<file path="src/rtl/uart_tx_fifo.sv">
// uart_tx_fifo: DEPTH-entry byte FIFO that feeds a uart_tx one byte at a time.
// Producers push at full clock rate; a three-state sequencer pops one byte,
// pulses o_tx_byte_rdy for a single cycle and waits for the transmitter's done
// pulse before it considers the next byte. Reset is synchronous, active-low.
module uart_tx_fifo #(
   parameter  int DEPTH  = 16,
   localparam int ADDR_W = $clog2(DEPTH)
) (
   input  logic              i_clk,
   input  logic              i_rst_n,
   input  logic              i_wr_en,
   input  logic [7:0]        i_wr_byte,
   output logic              o_full,
   output logic              o_empty,
   output logic [ADDR_W:0]   o_count,
   output logic              o_overflow,
   output logic              o_tx_byte_rdy,
   output logic [7:0]        o_tx_byte,
   input  logic              i_tx_busy,
   input  logic              i_tx_done
);

   // Count is one bit wider than the pointers so DEPTH and 0 are distinct.
   localparam logic [ADDR_W:0]   CNT_ONE  = (ADDR_W + 1)'(1);
   localparam logic [ADDR_W:0]   CNT_FULL = (ADDR_W + 1)'(DEPTH);
   localparam logic [ADDR_W-1:0] PTR_ONE  = ADDR_W'(1);

   typedef enum logic [1:0] {
      ST_IDLE = 2'd0,   // waiting for data and an idle transmitter
      ST_SEND = 2'd1,   // start pulse is on the wire this cycle
      ST_WAIT = 2'd2    // byte outstanding, waiting for i_tx_done
   } state_t;

   state_t            state_q;
   state_t            state_nxt;

   logic [7:0]        mem [DEPTH];
   logic [ADDR_W-1:0] wr_ptr_q;
   logic [ADDR_W-1:0] rd_ptr_q;
   logic [ADDR_W:0]   count_q;
   logic [ADDR_W:0]   count_nxt;
   logic              full_q;
   logic              empty_q;
   logic              overflow_q;
   logic              tx_byte_rdy_q;
   logic [7:0]        tx_byte_q;

   logic              wr_accept;
   logic              wr_reject;
   logic              pop;

   // Write acceptance is judged on the registered full flag only, so a write
   // that coincides with a pop from a full FIFO is still dropped.
   always_comb begin
      wr_accept = i_wr_en && !full_q;
      wr_reject = i_wr_en &&  full_q;
   end

   // Sequencer next-state logic; pop is the single-cycle dequeue strobe.
   always_comb begin
      // NOTE: every output of this block gets a default first, so no path can leave one unassigned and infer a latch.
      state_nxt = state_q;
      pop       = 1'b0;
      unique case (state_q)
         ST_IDLE: begin
            if (!empty_q && !i_tx_busy) begin
               pop       = 1'b1;
               state_nxt = ST_SEND;
            end
         end
         ST_SEND: begin
            // A very early done pulse is honoured here rather than lost.
            state_nxt = i_tx_done ? ST_IDLE : ST_WAIT;
         end
         ST_WAIT: begin
            if (i_tx_done) begin
               state_nxt = ST_IDLE;
            end
         end
         default: begin
            state_nxt = ST_IDLE;
         end
      endcase
   end

   // Occupancy after this edge: a simultaneous push and pop cancel out.
   always_comb begin
      count_nxt = count_q;
      unique case ({wr_accept, pop})
         2'b10:   count_nxt = count_q + CNT_ONE;
         2'b01:   count_nxt = count_q - CNT_ONE;
         default: count_nxt = count_q;
      endcase
   end

   // Sequencer state register.
   always_ff @(posedge i_clk) begin
      // NOTE: registered state always uses non-blocking assignment so every flop samples pre-edge values regardless of block order.
      if (!i_rst_n) begin
         state_q <= ST_IDLE;
      end else begin
         state_q <= state_nxt;
      end
   end

   // Byte storage; writes are suppressed while reset is asserted.
   always_ff @(posedge i_clk) begin
      // NOTE: the storage array has no reset; stale entries are unreachable because count and pointers are reset.
      if (i_rst_n && wr_accept) begin
         mem[wr_ptr_q] <= i_wr_byte;
      end
   end

   // Pointers, occupancy and the registered flags derived from it.
   always_ff @(posedge i_clk) begin
      if (!i_rst_n) begin
         wr_ptr_q   <= '0;
         rd_ptr_q   <= '0;
         count_q    <= '0;
         full_q     <= 1'b0;
         empty_q    <= 1'b1;
         overflow_q <= 1'b0;
      end else begin
         if (wr_accept) begin
            wr_ptr_q <= wr_ptr_q + PTR_ONE;
         end
         if (pop) begin
            rd_ptr_q <= rd_ptr_q + PTR_ONE;
         end
         if (wr_reject) begin
            overflow_q <= 1'b1;
         end
         count_q <= count_nxt;
         full_q  <= (count_nxt == CNT_FULL);
         empty_q <= (count_nxt == '0);
      end
   end

   // Transmit handshake: latch the popped byte and raise the start pulse once.
   always_ff @(posedge i_clk) begin
      if (!i_rst_n) begin
         tx_byte_rdy_q <= 1'b0;
         tx_byte_q     <= 8'h00;
      end else begin
         tx_byte_rdy_q <= pop;
         if (pop) begin
            tx_byte_q <= mem[rd_ptr_q];
         end
      end
   end

   assign o_full        = full_q;
   assign o_empty       = empty_q;
   assign o_count       = count_q;
   assign o_overflow    = overflow_q;
   assign o_tx_byte_rdy = tx_byte_rdy_q;
   assign o_tx_byte     = tx_byte_q;

endmodule

</file>
<file path="config.mk">
export PLATFORM = asap7
export DESIGN_NAME = uart_tx_fifo
export DESIGN_NICKNAME = d
export VERILOG_FILES = /design/src/rtl/uart_tx_fifo.sv
export SDC_FILE = /design/constraint.sdc
export NUM_CORES = 1
export LEC_CHECK = 0
export ABC_AREA = 1
export BUFFER_PORTS_ARGS = -buffer_cell BUFx2_ASAP7_75t_R
export CAP_MARGIN = 25
export CORE_AREA = 2 2 15.4 18.3
export CORNER = TC
export DETAILED_ROUTE_END_ITERATION = 7
export DIE_AREA = 0 0 17.4 20.3
export PLACE_DENSITY = 0.68
export SYNTH_ARGS = -nofsm -noshare
export SYNTH_HDL_FRONTEND = slang
export SYNTH_SLANG_ARGS = --single-unit
</file>
<file path="constraint.sdc">
# times in ps, capacitances in fF
create_clock -name i_clk -period 380 [get_ports i_clk]
set_clock_uncertainty 15 [all_clocks]
set_input_delay 76 -clock i_clk [delete_from_list [all_inputs] [get_ports i_clk]]
set_output_delay 76 -clock i_clk [all_outputs]
set_load 5 [all_outputs]
</file>
Word level (Yosys, flattened, before mapping)
Memory sizes are Yosys's and may differ from the RTL's. A register that Yosys moved wholly into a read port is not among the register bits.
Index checks and enable logic that the tools add are counted.
W data, S select, Z words.
{"block": "op_classes", "n_eq_ne": 7, "n_mux": 9, "n_reduce_logical": 11, "add_sub_neg": 4}
{"operator": "$pmux W5 S2", "count": 1}
{"operator": "$add A4 B1 Y4 const B", "count": 2}
{"operator": "$mux W2", "count": 3}
{"operator": "$pmux W2 S3", "count": 1}
{"operator": "$add A5 B1 Y5 const B", "count": 1}
{"operator": "$eq A5 B5 Y1 const B", "count": 1}
{"operator": "$logic_not A5 Y1", "count": 1}
{"operator": "$sub A5 B1 Y5 const B", "count": 1}
{"operator": "$eq A2 B1 Y1 const B", "count": 2}
{"operator": "$eq A2 B2 Y1 const B", "count": 2}
{"operator": "$logic_and A1 B1 Y1", "count": 4}
{"operator": "$logic_not A1 Y1", "count": 4}
{"operator": "$mux W1", "count": 4}
{"operator": "$ne A2 B2 Y1 const B", "count": 2}
{"operator": "$logic_not A2 Y1", "count": 1}
{"operator": "$reduce_and A2 Y1", "count": 1}
{"block": "totals", "ram_bits": 128, "ff_bits": 19, "input_bits": 13, "mem_count": 1, "output_inout_bits": 17}
{"memory": "mem", "depth": 16, "word_bits": 8, "read_ports": 1, "rd_clocked_by_memory_dff": 1, "wr": 1, "line_no": "37", "rtl": "logic [7:0] mem [DEPTH];"}

Longest topological paths before layout
Gate-level depths: netlist of the first run.
{"block": "logic_depth", "depth_word": 7, "depth_mapped": 11}

Worst setup path after synthesis of the first run
No wires, ideal clock.
{"block": "synth_timing", "path_type": "reg2reg", "start": "register empty_q, in the netlist o_empty", "end": "register empty_q, in the netlist o_empty", "arrival_time_ps": 297.0, "period_less_slack_ps": 332.8, "stages_incl_launch_ff": 12, "path_slack_ps": 47.2, "path_buffers": 0, "setup_time_ps": 20.8, "required_ps": 344.2, "cell_sequence": "DFFHQNx1 INVx4 NOR2x2 NAND2x2 NOR2x2 FAx1 OAI21x1 NAND2x1 NAND2x1 AOI21x1 NAND2x2 OAI21x1"}
{"block": "synth_between", "elab_chain_len": 7}
{"element": "start: declaration", "line_no": "43", "rtl": "logic empty_q;"}
{"element": "start signal: assignment", "line_no": "135", "rtl": "empty_q <= (count_nxt == '0);"}
{"element": "$logic_not A1 Y1 *", "line_no": "66", "rtl": "if (!empty_q && !i_tx_busy) begin"}
{"element": "$logic_and A1 B1 Y1 *", "line_no": "66"}
{"element": "$mux W1 *", "line_no": "66"}
{"element": "$mux W1 *", "line_no": "64", "rtl": "unique case (state_q)"}
{"element": "$eq A2 B1 Y1 or $eq A2 B2 Y1 (tied branches)", "line_no": "89", "rtl": "unique case ({wr_accept, pop})"}
{"element": "$pmux W5 S2 *", "line_no": "89"}
{"element": "$logic_not A5 Y1 *", "line_no": "135"}
Every way passes the cells marked *; elsewhere a longest branch is shown, timed or not.
A chain may end at the register's enable or synchronous reset.

Final worst setup path of the first run
{"block": "layout_timing", "start": "register state_q[0]", "end": "register empty_q, in the netlist o_empty"}
{"block": "layout_between", "elab_chain_len": 5}
{"element": "start: declaration", "line_no": "34", "rtl": "state_t state_q;"}
{"element": "start signal: assignment", "line_no": "102", "rtl": "state_q <= state_nxt;"}
{"element": "$logic_not A2 Y1 *", "line_no": "64"}
{"element": "$mux W1 *", "line_no": "64"}
{"element": "$eq A2 B1 Y1 or $eq A2 B2 Y1 (tied branches)", "line_no": "89"}
{"element": "$pmux W5 S2 *", "line_no": "89"}
{"element": "$logic_not A5 Y1 *", "line_no": "135"}
Marks and branches as above.

==> out/results.txt, run 1 <==
status - finished clean
total power - 1.35 mW
Final setup viols - 0
gr usage total - 0.0719
Post-Syn Area - 106 µm²
critical path required time - 434 ps
Worst Hold Class - input port to flip-flop
WHS - 11.4 ps
global-route wire length before repair - 3.25 mm
# IOs - 30
Place WS - 27.2 ps
setup ws final - 49.1 ps
Core Util, Final - 0.532
P per Cell Area - 11900 mW/mm²
RSZ-0062 raised after global routing - no
CTS Root Cell - BUFx4
Final Wtd Congestion - 0.547
FMAX - 3020 MHz
DP Area - 107 µm²
largest fanout on the critical path - 21
Critical Path Slowest Stage Cell - DFFHQNx1
Inserted Diodes - 0
antenna violation net count after detailed routing - 0
die width - 17.4 µm
design area - 113 µm²
most frequent cells in the layout - 195 x AO21x1, 154 x DFFHQNx1, 148 x NOR2x1
CP most frequent cell - NAND2x2
CP Cell Sequence - AND2x2 -> NAND2x2 -> BUFx3 -> NAND2x2 -> NAND2x2 -> XOR2x1 -> NAND2x1 -> AOI21x1 -> NAND2x2 -> OAI21x1
Layout area overhead - 6.58%
Worst-Margin Slew - 139 ps
setup TNS - 0 ps
Fill cells - 1028
synth warn - 1
Die Span Y - 20.3 µm
Clock Path Buffers - 2
non-filler instance count after layout - 946
H-tree levels - 4
hold buffers post-CTS - 0
Setup Buffers After CTS - 0
synthesized area per cell - 0.131 µm²
layout cell share with drive strength beyond 1 - 0.176
final WL - 2.07 mm
CTS tree - built
Reg2Reg Depth - 10
main combinational cell family by area after synthesis - compound AO/OA/AOI/OAI gates
Via Count - 6759
Clock Latency Late Sink - 87 ps
Core Region - 212 µm²
Port Buffer Count - 29
largest net degree at the start of global routing - 39
area of the multi-input gates - 52.3 µm²
CP arrival - 385 ps
Row Count - 59
Worst Setup Start Kind - flip-flop
Crit Path Class - flip-flop to flip-flop
Final Max Slew Viols - 0
Post-route DRC - 0
synthesized flop and latch total - 155
crit path capture type - flip-flop
DR pass1 iterations - 4
global-route congestion overflow total - 0
Worst VDD drop - 4.55 mV
simple-gate share of the synthesized area - 0.218
Worst-path clk slew - 16 ps
cell count after synthesis - 811
Avg WL per Cell - 2.19 µm
hold violation count in the final report - 0
initial drt markers - 161
largest stage delay on the critical path - 64 ps
Die Area - 353 µm²
Adder-Cell Fraction of Synth Area - 0.00192
Sink Count - 155
commonest non-fill, non-tap cell in the layout - AO21x1
Initial Util - 0.499
vias in the first global route - 6402
Tmin final - 331 ps
Cell variety after synth - 33
max_slew headroom - 0.565
Net Count, Synth - 825
cts repair resizes - 0
Avg Vias per Cell - 7.14
final period utilization - 0.871
WHS Path Cells - 4
sequential area share after synthesis - 0.426
placed cell count - 914
Nets - 829
Max Cap Viol - 0
Leakage - 104 nW
clock buffer count from CTS - 17
post-synthesis xor/xnor area fraction - 0.00495
Sequential Area - 45.2 µm²
DP HPWL - 1.45 mm
compound-gate portion of the synthesized area - 0.268
kinds of logic after synthesis:
| logic type | Yosys count |
|---|---|
| flip-flops | 155 |
| buffers and inverters | 107 |
| AO/OA/AOI/OAI | 295 |
| adder cells (fa/ha/maj) | 1 |
| XOR/XNOR | 3 |
| AND/OR/NAND/NOR | 250 |
worst max-delay path: cells and delay by family, from the launching register on:
kind	cells	cell delay, ps
AOI/OAI and AO/OA	2	32
xor gates and xnor gates	1	31
buffers and inverters	1	48
DFF	1	64
and+or+nand+nor	6	122
flip-flops by register name, indices dropped and copies added (netlist names):
register / cells
o_tx_byte: 8
wr_ptr_q: 4
o_full: 1
o_count: 5
rd_ptr_q: 4
o_overflow: 1
o_tx_byte_rdy: 1
state_q: 2
mem: 128
o_empty: 1
Yosys cell counts, drive strengths merged:
| library cell | instances | area (µm²) |
|---|---|---|
| NAND2 | 18 | 1.98 |
| OR3 | 35 | 3.06 |
| NOR3 | 4 | 0.642 |
| OA21 | 30 | 3.06 |
| OA211 | 2 | 0.233 |
| AO21 | 197 | 17.3 |
| BUF | 69 | 6.77 |
| AOI21 | 46 | 5.37 |
| AND3 | 35 | 3.11 |
| AOI221 | 1 | 0.204 |
| AND2 | 3 | 0.321 |
| DFFHQN | 155 | 45.2 |
| NOR2 | 151 | 13.4 |
| AND5 | 1 | 0.292 |
| AND4 | 1 | 0.117 |
| NAND3 | 1 | 0.160 |
| FA | 1 | 0.204 |
| INV | 38 | 1.81 |
| OR5 | 1 | 0.117 |
| AOI22 | 3 | 0.437 |
| XOR2 | 3 | 0.525 |
| OAI21 | 16 | 1.87 |
final cells by class:
type,count,area share
Inverter,38,0.0160
Clock inverter,8,0.00902
Tap cell,118,0.0304
Timing Repair Buffer,54,0.0385
Sequential cell,155,0.400
Clock buffer,24,0.0434
Multi-Input combinational cell,549,0.463
report_power, final:
| group | internal, mW | switching (mW) |
|---|---|---|
| Clock | 0.281 | 0.199 |
| Sequential | 0.579 | 0.0453 |
| Combinational | 0.116 | 0.127 |
layer usage:
layer	up-vias	global-route usage	wire (µm)
M1	2725	-	-
M2	3701	0.155	782
M3	304	0.158	1100
M4	29	0.0178	161
M5	0	0.0148	29
M6	0	0	0
M7	-	0	0
worst paths after layout:
check | from | end | slack, ps
setup / recovery | state_q[0] | o_empty | 49
hold / removal | i_tx_done | state_q[1] | 11
setup reg to reg | state_q[0] | o_empty | 49
hold reg to reg | o_tx_byte[2] | o_tx_byte[2] | 52
Note: power is estimated with default switching activity, not from simulation.
==> run 2, diff against run 1 <==
==> config.mk (replaced) <==
export PLATFORM = asap7
export DESIGN_NAME = uart_tx_fifo
export DESIGN_NICKNAME = d
export VERILOG_FILES = /design/src/rtl/uart_tx_fifo.sv
export SDC_FILE = /design/constraint.sdc
export NUM_CORES = 1
export LEC_CHECK = 0
export BUFFER_PORTS_ARGS = -buffer_cell BUFx2_ASAP7_75t_R
export CAP_MARGIN = 25
export CORE_AREA = 2 2 15.5 18.3
export CORNER = TC
export DETAILED_ROUTE_END_ITERATION = 7
export DIE_AREA = 0 0 17.5 20.3
export HOLD_SLACK_MARGIN = 12.0
export PLACE_DENSITY = 0.68
export RECOVER_POWER = 25
export SYNTH_ARGS = -nofsm -noshare
export SYNTH_HDL_FRONTEND = slang
export SYNTH_SLANG_ARGS = --single-unit
==> run 2 against run 1 <==
Final area grew 0.95%; routed wire length shrank 3.8%; cell count grew 0.85%; critical endpoint is now o_tx_byte[2]; die area grew 0.57%.
==> out/results.txt, run 2 <==
Setup Buffers After CTS - 0 (unchanged)
hold violation count in the final report - 0 (unchanged)
Leakage - 107 nW (+2.8%)
status - finished clean
H-tree levels - 4 (unchanged)
Post-route DRC - 0 (unchanged)
M4 Use GR - 0.0153 (-0.00255)
Net Count, Synth - 835 (+1.2%)
Core Region - 214 µm² (+0.81%)
setup ws final - 27.4 ps (-21.7 ps)
cell family with most CP delay - compound AO/OA/AOI/OAI gates
Avg WL per Cell - 2.09 µm (-4.6%)
Sink Count - 155 (unchanged)
Final setup viols - 0 (unchanged)
critical path required time - 442 ps (+8 ps)
Clock Path Buffers - 2 (unchanged)
Place WS - 25.0 ps (-2.26 ps)
largest fanout on the critical path - 32 (+52%)
register name with the most flops - mem
Worst Hold Class - input port to flip-flop
Yosys top cell by area - DFFHQNx1
CTS Root Cell - BUFx4
DR pass1 iterations - 4 (unchanged)
Final Wtd Congestion - 0.565 (+3.4%)
die width - 17.5 µm (+0.57%)
Core Util, Final - 0.533 (+0.000761)
gr usage total - 0.0679 (-0.00399)
RSZ-0062 raised after global routing - no
Die Span Y - 20.3 µm (unchanged)
crit path capture type - flip-flop
sequential area share after synthesis - 0.425 (-0.000584)
Cell variety after synth - 31 (-6.1%)
count leader, synth - DFFHQNx1
M2 GRT Util - 0.149 (-0.00618)
Post-Syn Area - 106 µm² (+0.14%)
# IOs - 30 (unchanged)
DP Area - 107 µm² (-0.60%)
Area contributors post-synth - DFFHQNx1 43%, NAND2x1 12%, OA211x2 8.2%
CP Cell Sequence - INVx1 -> OA211x2 -> OA33x2 -> AO21x1 -> OA211x2
antenna violation net count after detailed routing - 0 (unchanged)
Crit Path Class - flip-flop to flip-flop
Row Count - 59 (unchanged)
FMAX - 2840 MHz (-6.2%)
Port Buffer Count - 29 (unchanged)
Avg Vias per Cell - 7.13 (-0.16%)
global-route congestion overflow total - 0 (unchanged)
largest net degree at the start of global routing - 67 (+72%)
CP arrival - 415 ps (+30 ps)
max reg flops - 128 (unchanged)
synthesized flop and latch total - 155 (unchanged)
Critical Path Slowest Stage Cell - OA211x2
most frequent cells in the layout - 154 x DFFHQNx1, 150 x NAND2x1, 94 x INVx1
Die Area - 355 µm² (+0.57%)
M3 WL - 1.01 mm (-8.5%)
synthesized area per cell - 0.129 µm² (-1.1%)
non-filler instance count after layout - 954 (+0.85%)
clock buffer count from CTS - 17 (unchanged)
P per Cell Area - 13500 mW/mm² (+14%)
Layout area overhead - 7.45%
final period utilization - 0.928 (+0.0571)
final WL - 2.00 mm (-3.8%)
layer with the highest usage - M2
DP HPWL - 1.34 mm (-7.2%)
design area - 114 µm² (+0.95%)
synth warn - 1 (unchanged)
WL M2 - 788 µm (+0.77%)
vias in the first global route - 6154 (-3.9%)
cell count after synthesis - 821 (+1.2%)
routing usage on M3 - 0.143 (-0.0154)
top cells by count, synth - 155 x DFFHQNx1, 150 x NAND2x1, 93 x INVx1
Clock Latency Late Sink - 87 ps (about the same)
layout cell share with drive strength beyond 1 - 0.346 (+0.169)
Via Count - 6805 (+0.68%)
CP most frequent cell - OA211x2
Async SR Flop Fraction - 0 (unchanged)
Worst VDD drop - 3.55 mV (-22%)
Worst-Margin Slew - 207 ps (+67.7 ps)
Inserted Diodes - 0 (unchanged)
placed cell count - 920 (+0.66%)
Worst Setup Start Kind - flip-flop
Tmin final - 353 ps (+21.7 ps)
initial drt markers - 229 (+42%)
Final Max Slew Viols - 0 (unchanged)
Worst-path clk slew - 17 ps (+2 ps)
wire length on M4 - 142 µm (-12%)
Initial Util - 0.496 (-0.00333)
share of Yosys cell area claimed by the top area cell type - 0.425 (-0.000584)
setup TNS - 0 ps (unchanged)
top_reg_cell synth - DFFHQNx1
largest stage delay on the critical path - 87 ps (+22 ps)
Max Cap Viol - 0 (unchanged)
global-route wire length before repair - 3.10 mm (-4.8%)
count of buffer and inverter cells on the critical path - 1 (unchanged)
CTS tree - built
commonest non-fill, non-tap cell in the layout - DFFHQNx1
max_slew headroom - 0.354 (-0.212)
Nets - 837 (+0.97%)
==> run 2: cell count changes in the layout (fill, tap and decap cells not counted), sizes merged, moves of 50 or more <==
cell	previous run	this run
NOR2	151	52
OA211	2	75
NAND2	18	152
OA21	30	80
AO21	197	61
INV	45	100
==> run 2: kinds of logic after synthesis <==
group / after synthesis / synth area share
buf+inv: 163 / 0.107
flops: 155 / 0.425
xor+xnor: 10 / 0.0152
compound gates: 235 / 0.236
simple gates: 257 / 0.214
fa+ha+maj: 1 / 0.00192
==> run 2: layer usage <==
layer	up-vias	part of all wire
M1	2716	-
M2	3755	0.39
M3	293	0.50
M4	37	0.071
M5	2	0.026
M6	2	0
M7	-	0.0030
==> run 2: power breakdown <==
part / internal (mW) / total, mW / switching, mW
logic: 0.176 / 0.315 / 0.139
clock network: 0.390 / 0.600 / 0.210
registers: 0.585 / 0.631 / 0.0463
total: 1.15 / 1.55 / 0.395
==> run 2: path summary, 6_finish.rpt <==
path | end | slack (ps) | depth (start not counted) | start
hold / removal | mem[13][1] | 25 | 2 | i_wr_byte[1]
setup reg to reg | o_tx_byte[2] | 27 | 5 | rd_ptr_q[0]
hold reg to reg | mem[10][2] | 51 | 2 | mem[10][2]
setup / recovery | o_tx_byte[2] | 27 | 5 | rd_ptr_q[0]
==> run 2: timing repair <==
action / CTS / global route
endpoints found under the setup margin: 0 / 0
gates resized for setup: 0 / 0
endpoints found under the hold margin: 1 / 0
hold buffers: 2 / 0
==> run 2: layout make-up <==
cell class / count / area (µm²)
fillers: 1038 / 100
repair buffers: 52 / 4.13
clock inverters: 7 / 0.977
multi-input cells: 503 / 49.7
inverters: 94 / 4.11
flip-flops and latches: 155 / 45.2
clock buffers: 25 / 6.63
well taps: 118 / 3.44
==> run 2: worst register-to-register path, delay by kind of cell, from the launching register on <==
family | cells | stage delay, ps
AOI/OAI and AO/OA | 4 | 202
buffers and inverters | 1 | 73
DFF | 1 | 56
==> run 2: per-stage QoR <==
step / hold WS (ps) / total power, mW
6_report: 25.0 / 1.55
5_1_grt: 19.5 / 1.58
4_1_cts: 22.5 / 1.55
3_5_place_dp: 50.3 / 0.961
3_3_place_gp: 50.5 / 0.957
2_1_floorplan: 48.9 / 0.921
==> run 3, diff against run 2 <==
--- a/config.mk
+++ b/config.mk
@@ -7,12 +7,13 @@
 export LEC_CHECK = 0
 export BUFFER_PORTS_ARGS = -buffer_cell BUFx2_ASAP7_75t_R
 export CAP_MARGIN = 25
-export CORE_AREA = 2 2 15.5 18.3
+export CORE_AREA = 2 2 19.3 23
 export CORNER = TC
 export DETAILED_ROUTE_END_ITERATION = 7
-export DIE_AREA = 0 0 17.5 20.3
+export DIE_AREA = 0 0 21.3 25
+export GPL_TIMING_DRIVEN = 0
 export HOLD_SLACK_MARGIN = 12.0
-export PLACE_DENSITY = 0.68
+export PLACE_DENSITY = 0.47
 export RECOVER_POWER = 25
 export SYNTH_ARGS = -nofsm -noshare
 export SYNTH_HDL_FRONTEND = slang
==> run 3 against run 2 <==
Power is 8.7% lower; core utilization is 20 points lower; clock power is 25% lower; register-to-register slack hardly changed; hold slack worse by 4.2 ps; global-route usage is 0.40 points lower; non-clock buffer count is 56 higher; clock-buffer cell count stayed put; sequential share of layout area is 1.4 points lower; largest power group unchanged.
==> out/results.txt, run 3 (synthesized netlist as in run 2, its figures left out) <==
largest stage delay on the critical path - 63 ps (-24 ps)
Setup Buffers After CTS - 0 (unchanged)
Row Count - 77 (+31%)
Clock Path Buffers - 2 (unchanged)
Avg Vias per Cell - 6.98 (-2.1%)
WL M2 - 1.12 mm (+42%)
P per Cell Area - 11900 mW/mm² (-12%)
Final Wtd Congestion - 0.585 (+3.4%)
RSZ-0062 raised after global routing - no
max_slew headroom - 0.742 (+0.388)
wire length on M4 - 138 µm (-2.8%)
Post-route DRC - 0 (unchanged)
CP Cell Sequence - NAND2x1 -> AND4x1 -> BUFx2 -> FAx1 -> OR4x1 -> INVx1 -> AO21x2 -> XNOR2x2 -> AND3x2
setup TNS - 0 ps (unchanged)
critical path required time - 440 ps (-3 ps)
Max Cap Viol - 0 (unchanged)
placed cell count - 1003 (+9.0%)
Final Max Slew Viols - 0 (unchanged)
Crit Path Class - flip-flop to flip-flop
clock buffer count from CTS - 17 (unchanged)
hold violation count in the final report - 0 (unchanged)
Core Region - 358 µm² (+67%)
Worst Hold Class - input port to flip-flop
Critical Path Slowest Stage Cell - DFFHQNx1
die width - 21.3 µm (+22%)
commonest non-fill, non-tap cell in the layout - DFFHQNx1
largest fanout on the critical path - 6 (-81%)
CTS tree - built
antenna violation net count after detailed routing - 0 (unchanged)
gr usage total - 0.0639 (-0.00398)
Leakage - 114 nW (+7.0%)
cts repair resizes - 0 (unchanged)
Initial Util - 0.297 (-0.199)
Die Span Y - 25 µm (+23%)
Inserted Diodes - 0 (unchanged)
DP HPWL - 2.09 mm (+55%)
global-route wire length before repair - 4.06 mm (+31%)
Clock Latency Late Sink - 88 ps (about the same)
max reg flops - 128 (unchanged)
Nets - 893 (+6.7%)
total power - 1.41 mW (-8.7%)
register name with the most flops - mem
CP arrival - 414 ps (about the same)
Worst-Margin Slew - 82.5 ps (-124 ps)
Die Area - 533 µm² (+50%)
Via Count - 7285 (+7.1%)
vias in the first global route - 6497 (+5.6%)
Final setup viols - 0 (unchanged)
global-route congestion overflow total - 0 (unchanged)
Worst-path clk slew - 16 ps (about the same)
Tmin final - 354 ps (+1.19 ps)
# IOs - 30 (unchanged)
Sink Count - 155 (unchanged)
Port Buffer Count - 28 (-3.4%)
status - finished clean
final period utilization - 0.931 (+0.00314)
hold buffers post-CTS - 11 (+9)
CTS Root Cell - BUFx4
Worst VDD drop - 3.42 mV (-3.7%)
Avg WL per Cell - 2.73 µm (+30%)
M3 WL - 1.54 mm (+53%)
largest net degree at the start of global routing - 17 (-75%)
Worst Setup Start Kind - flip-flop
Core Util, Final - 0.330 (-0.203)
DR pass1 iterations - 4 (unchanged)
initial drt markers - 206 (-10%)
crit path capture type - flip-flop
non-filler instance count after layout - 1043 (+9.3%)
final WL - 2.84 mm (+43%)
most frequent cells in the layout - 155 x DFFHQNx1, 151 x NAND2x1, 94 x INVx1
FMAX - 2830 MHz (-0.34%)
layout cell share with drive strength beyond 1 - 0.382 (+0.0368)
H-tree levels - 4 (unchanged)
Layout area overhead - 11.3%
==> run 3: cell types whose count changed in the layout (fill, tap and decap cells not counted), moves of 3 or more <==
cell / delta
BUFx12f: +6
INVx3: +4
BUFx2: +43
INVx5: -3
BUFx4f: +6
BUFx24: -6
INVx6: -3
BUFx6f: +3
==> run 3: path summary, 6_finish.rpt <==
kind | from | endpoint | slack (ps) | depth (start not counted)
setup / recovery | o_full | o_full | 26 | 9
hold / removal | i_wr_en | o_overflow | 21 | 3
setup reg to reg | o_full | o_full | 26 | 9
hold reg to reg | mem[14][6] | mem[14][6] | 50 | 2
==> run 3: through the flow <==
| stage | worst slack [ps] | instance area [µm²] | hold WS (ps) |
|---|---|---|---|
| global route | 13.7 | 118 | 16.7 |
| CTS | 34.1 | 119 | 21.0 |
| global placement | 0.703 | 113 | 50.6 |
| floorplan | 44.4 | 106 | 48.9 |
| finish | 26.2 | 118 | 20.8 |
| detailed placement | 1.45 | 113 | 50.4 |
==> run 3: final cells by class <==
class,count,area [µm²]
fill,1722,240
buffer,69,6.88
sequential,155,45.2
clock inverter,4,0.292
clock buffer,25,4.84
tap,154,4.49
inverter,94,4.11
timing repair buffer,39,2.84
multi-input combinational,503,49.6
==> run 3: layer usage <==
| layer | track usage | up-vias | share of wire |
|---|---|---|---|
| M6 | 0 | 0 | 0 |
| M4 | 0.0128 | 41 | 0.049 |
| M5 | 0.0121 | 0 | 0.016 |
| M1 | - | 2826 | - |
| M7 | 0 | - | 0 |
| M2 | 0.134 | 4123 | 0.39 |
| M3 | 0.147 | 295 | 0.54 |
==> run 3: worst max-delay path: cells and delay by family (launching register included) <==
| family | cells | cell delay (ps) |
|---|---|---|
| simple gates | 4 | 141 |
| xor+xnor | 1 | 26 |
| fa+ha+maj | 1 | 35 |
| buf+inv | 2 | 38 |
| flops | 1 | 63 |
| compound gates | 1 | 24 |
==> run 3: where the power goes <==
group          internal (mW)  switching (mW)  total [mW]
combinational          0.185           0.146       0.331
sequential             0.586          0.0478       0.634
clock                  0.264           0.183       0.447
total                   1.03           0.377        1.41
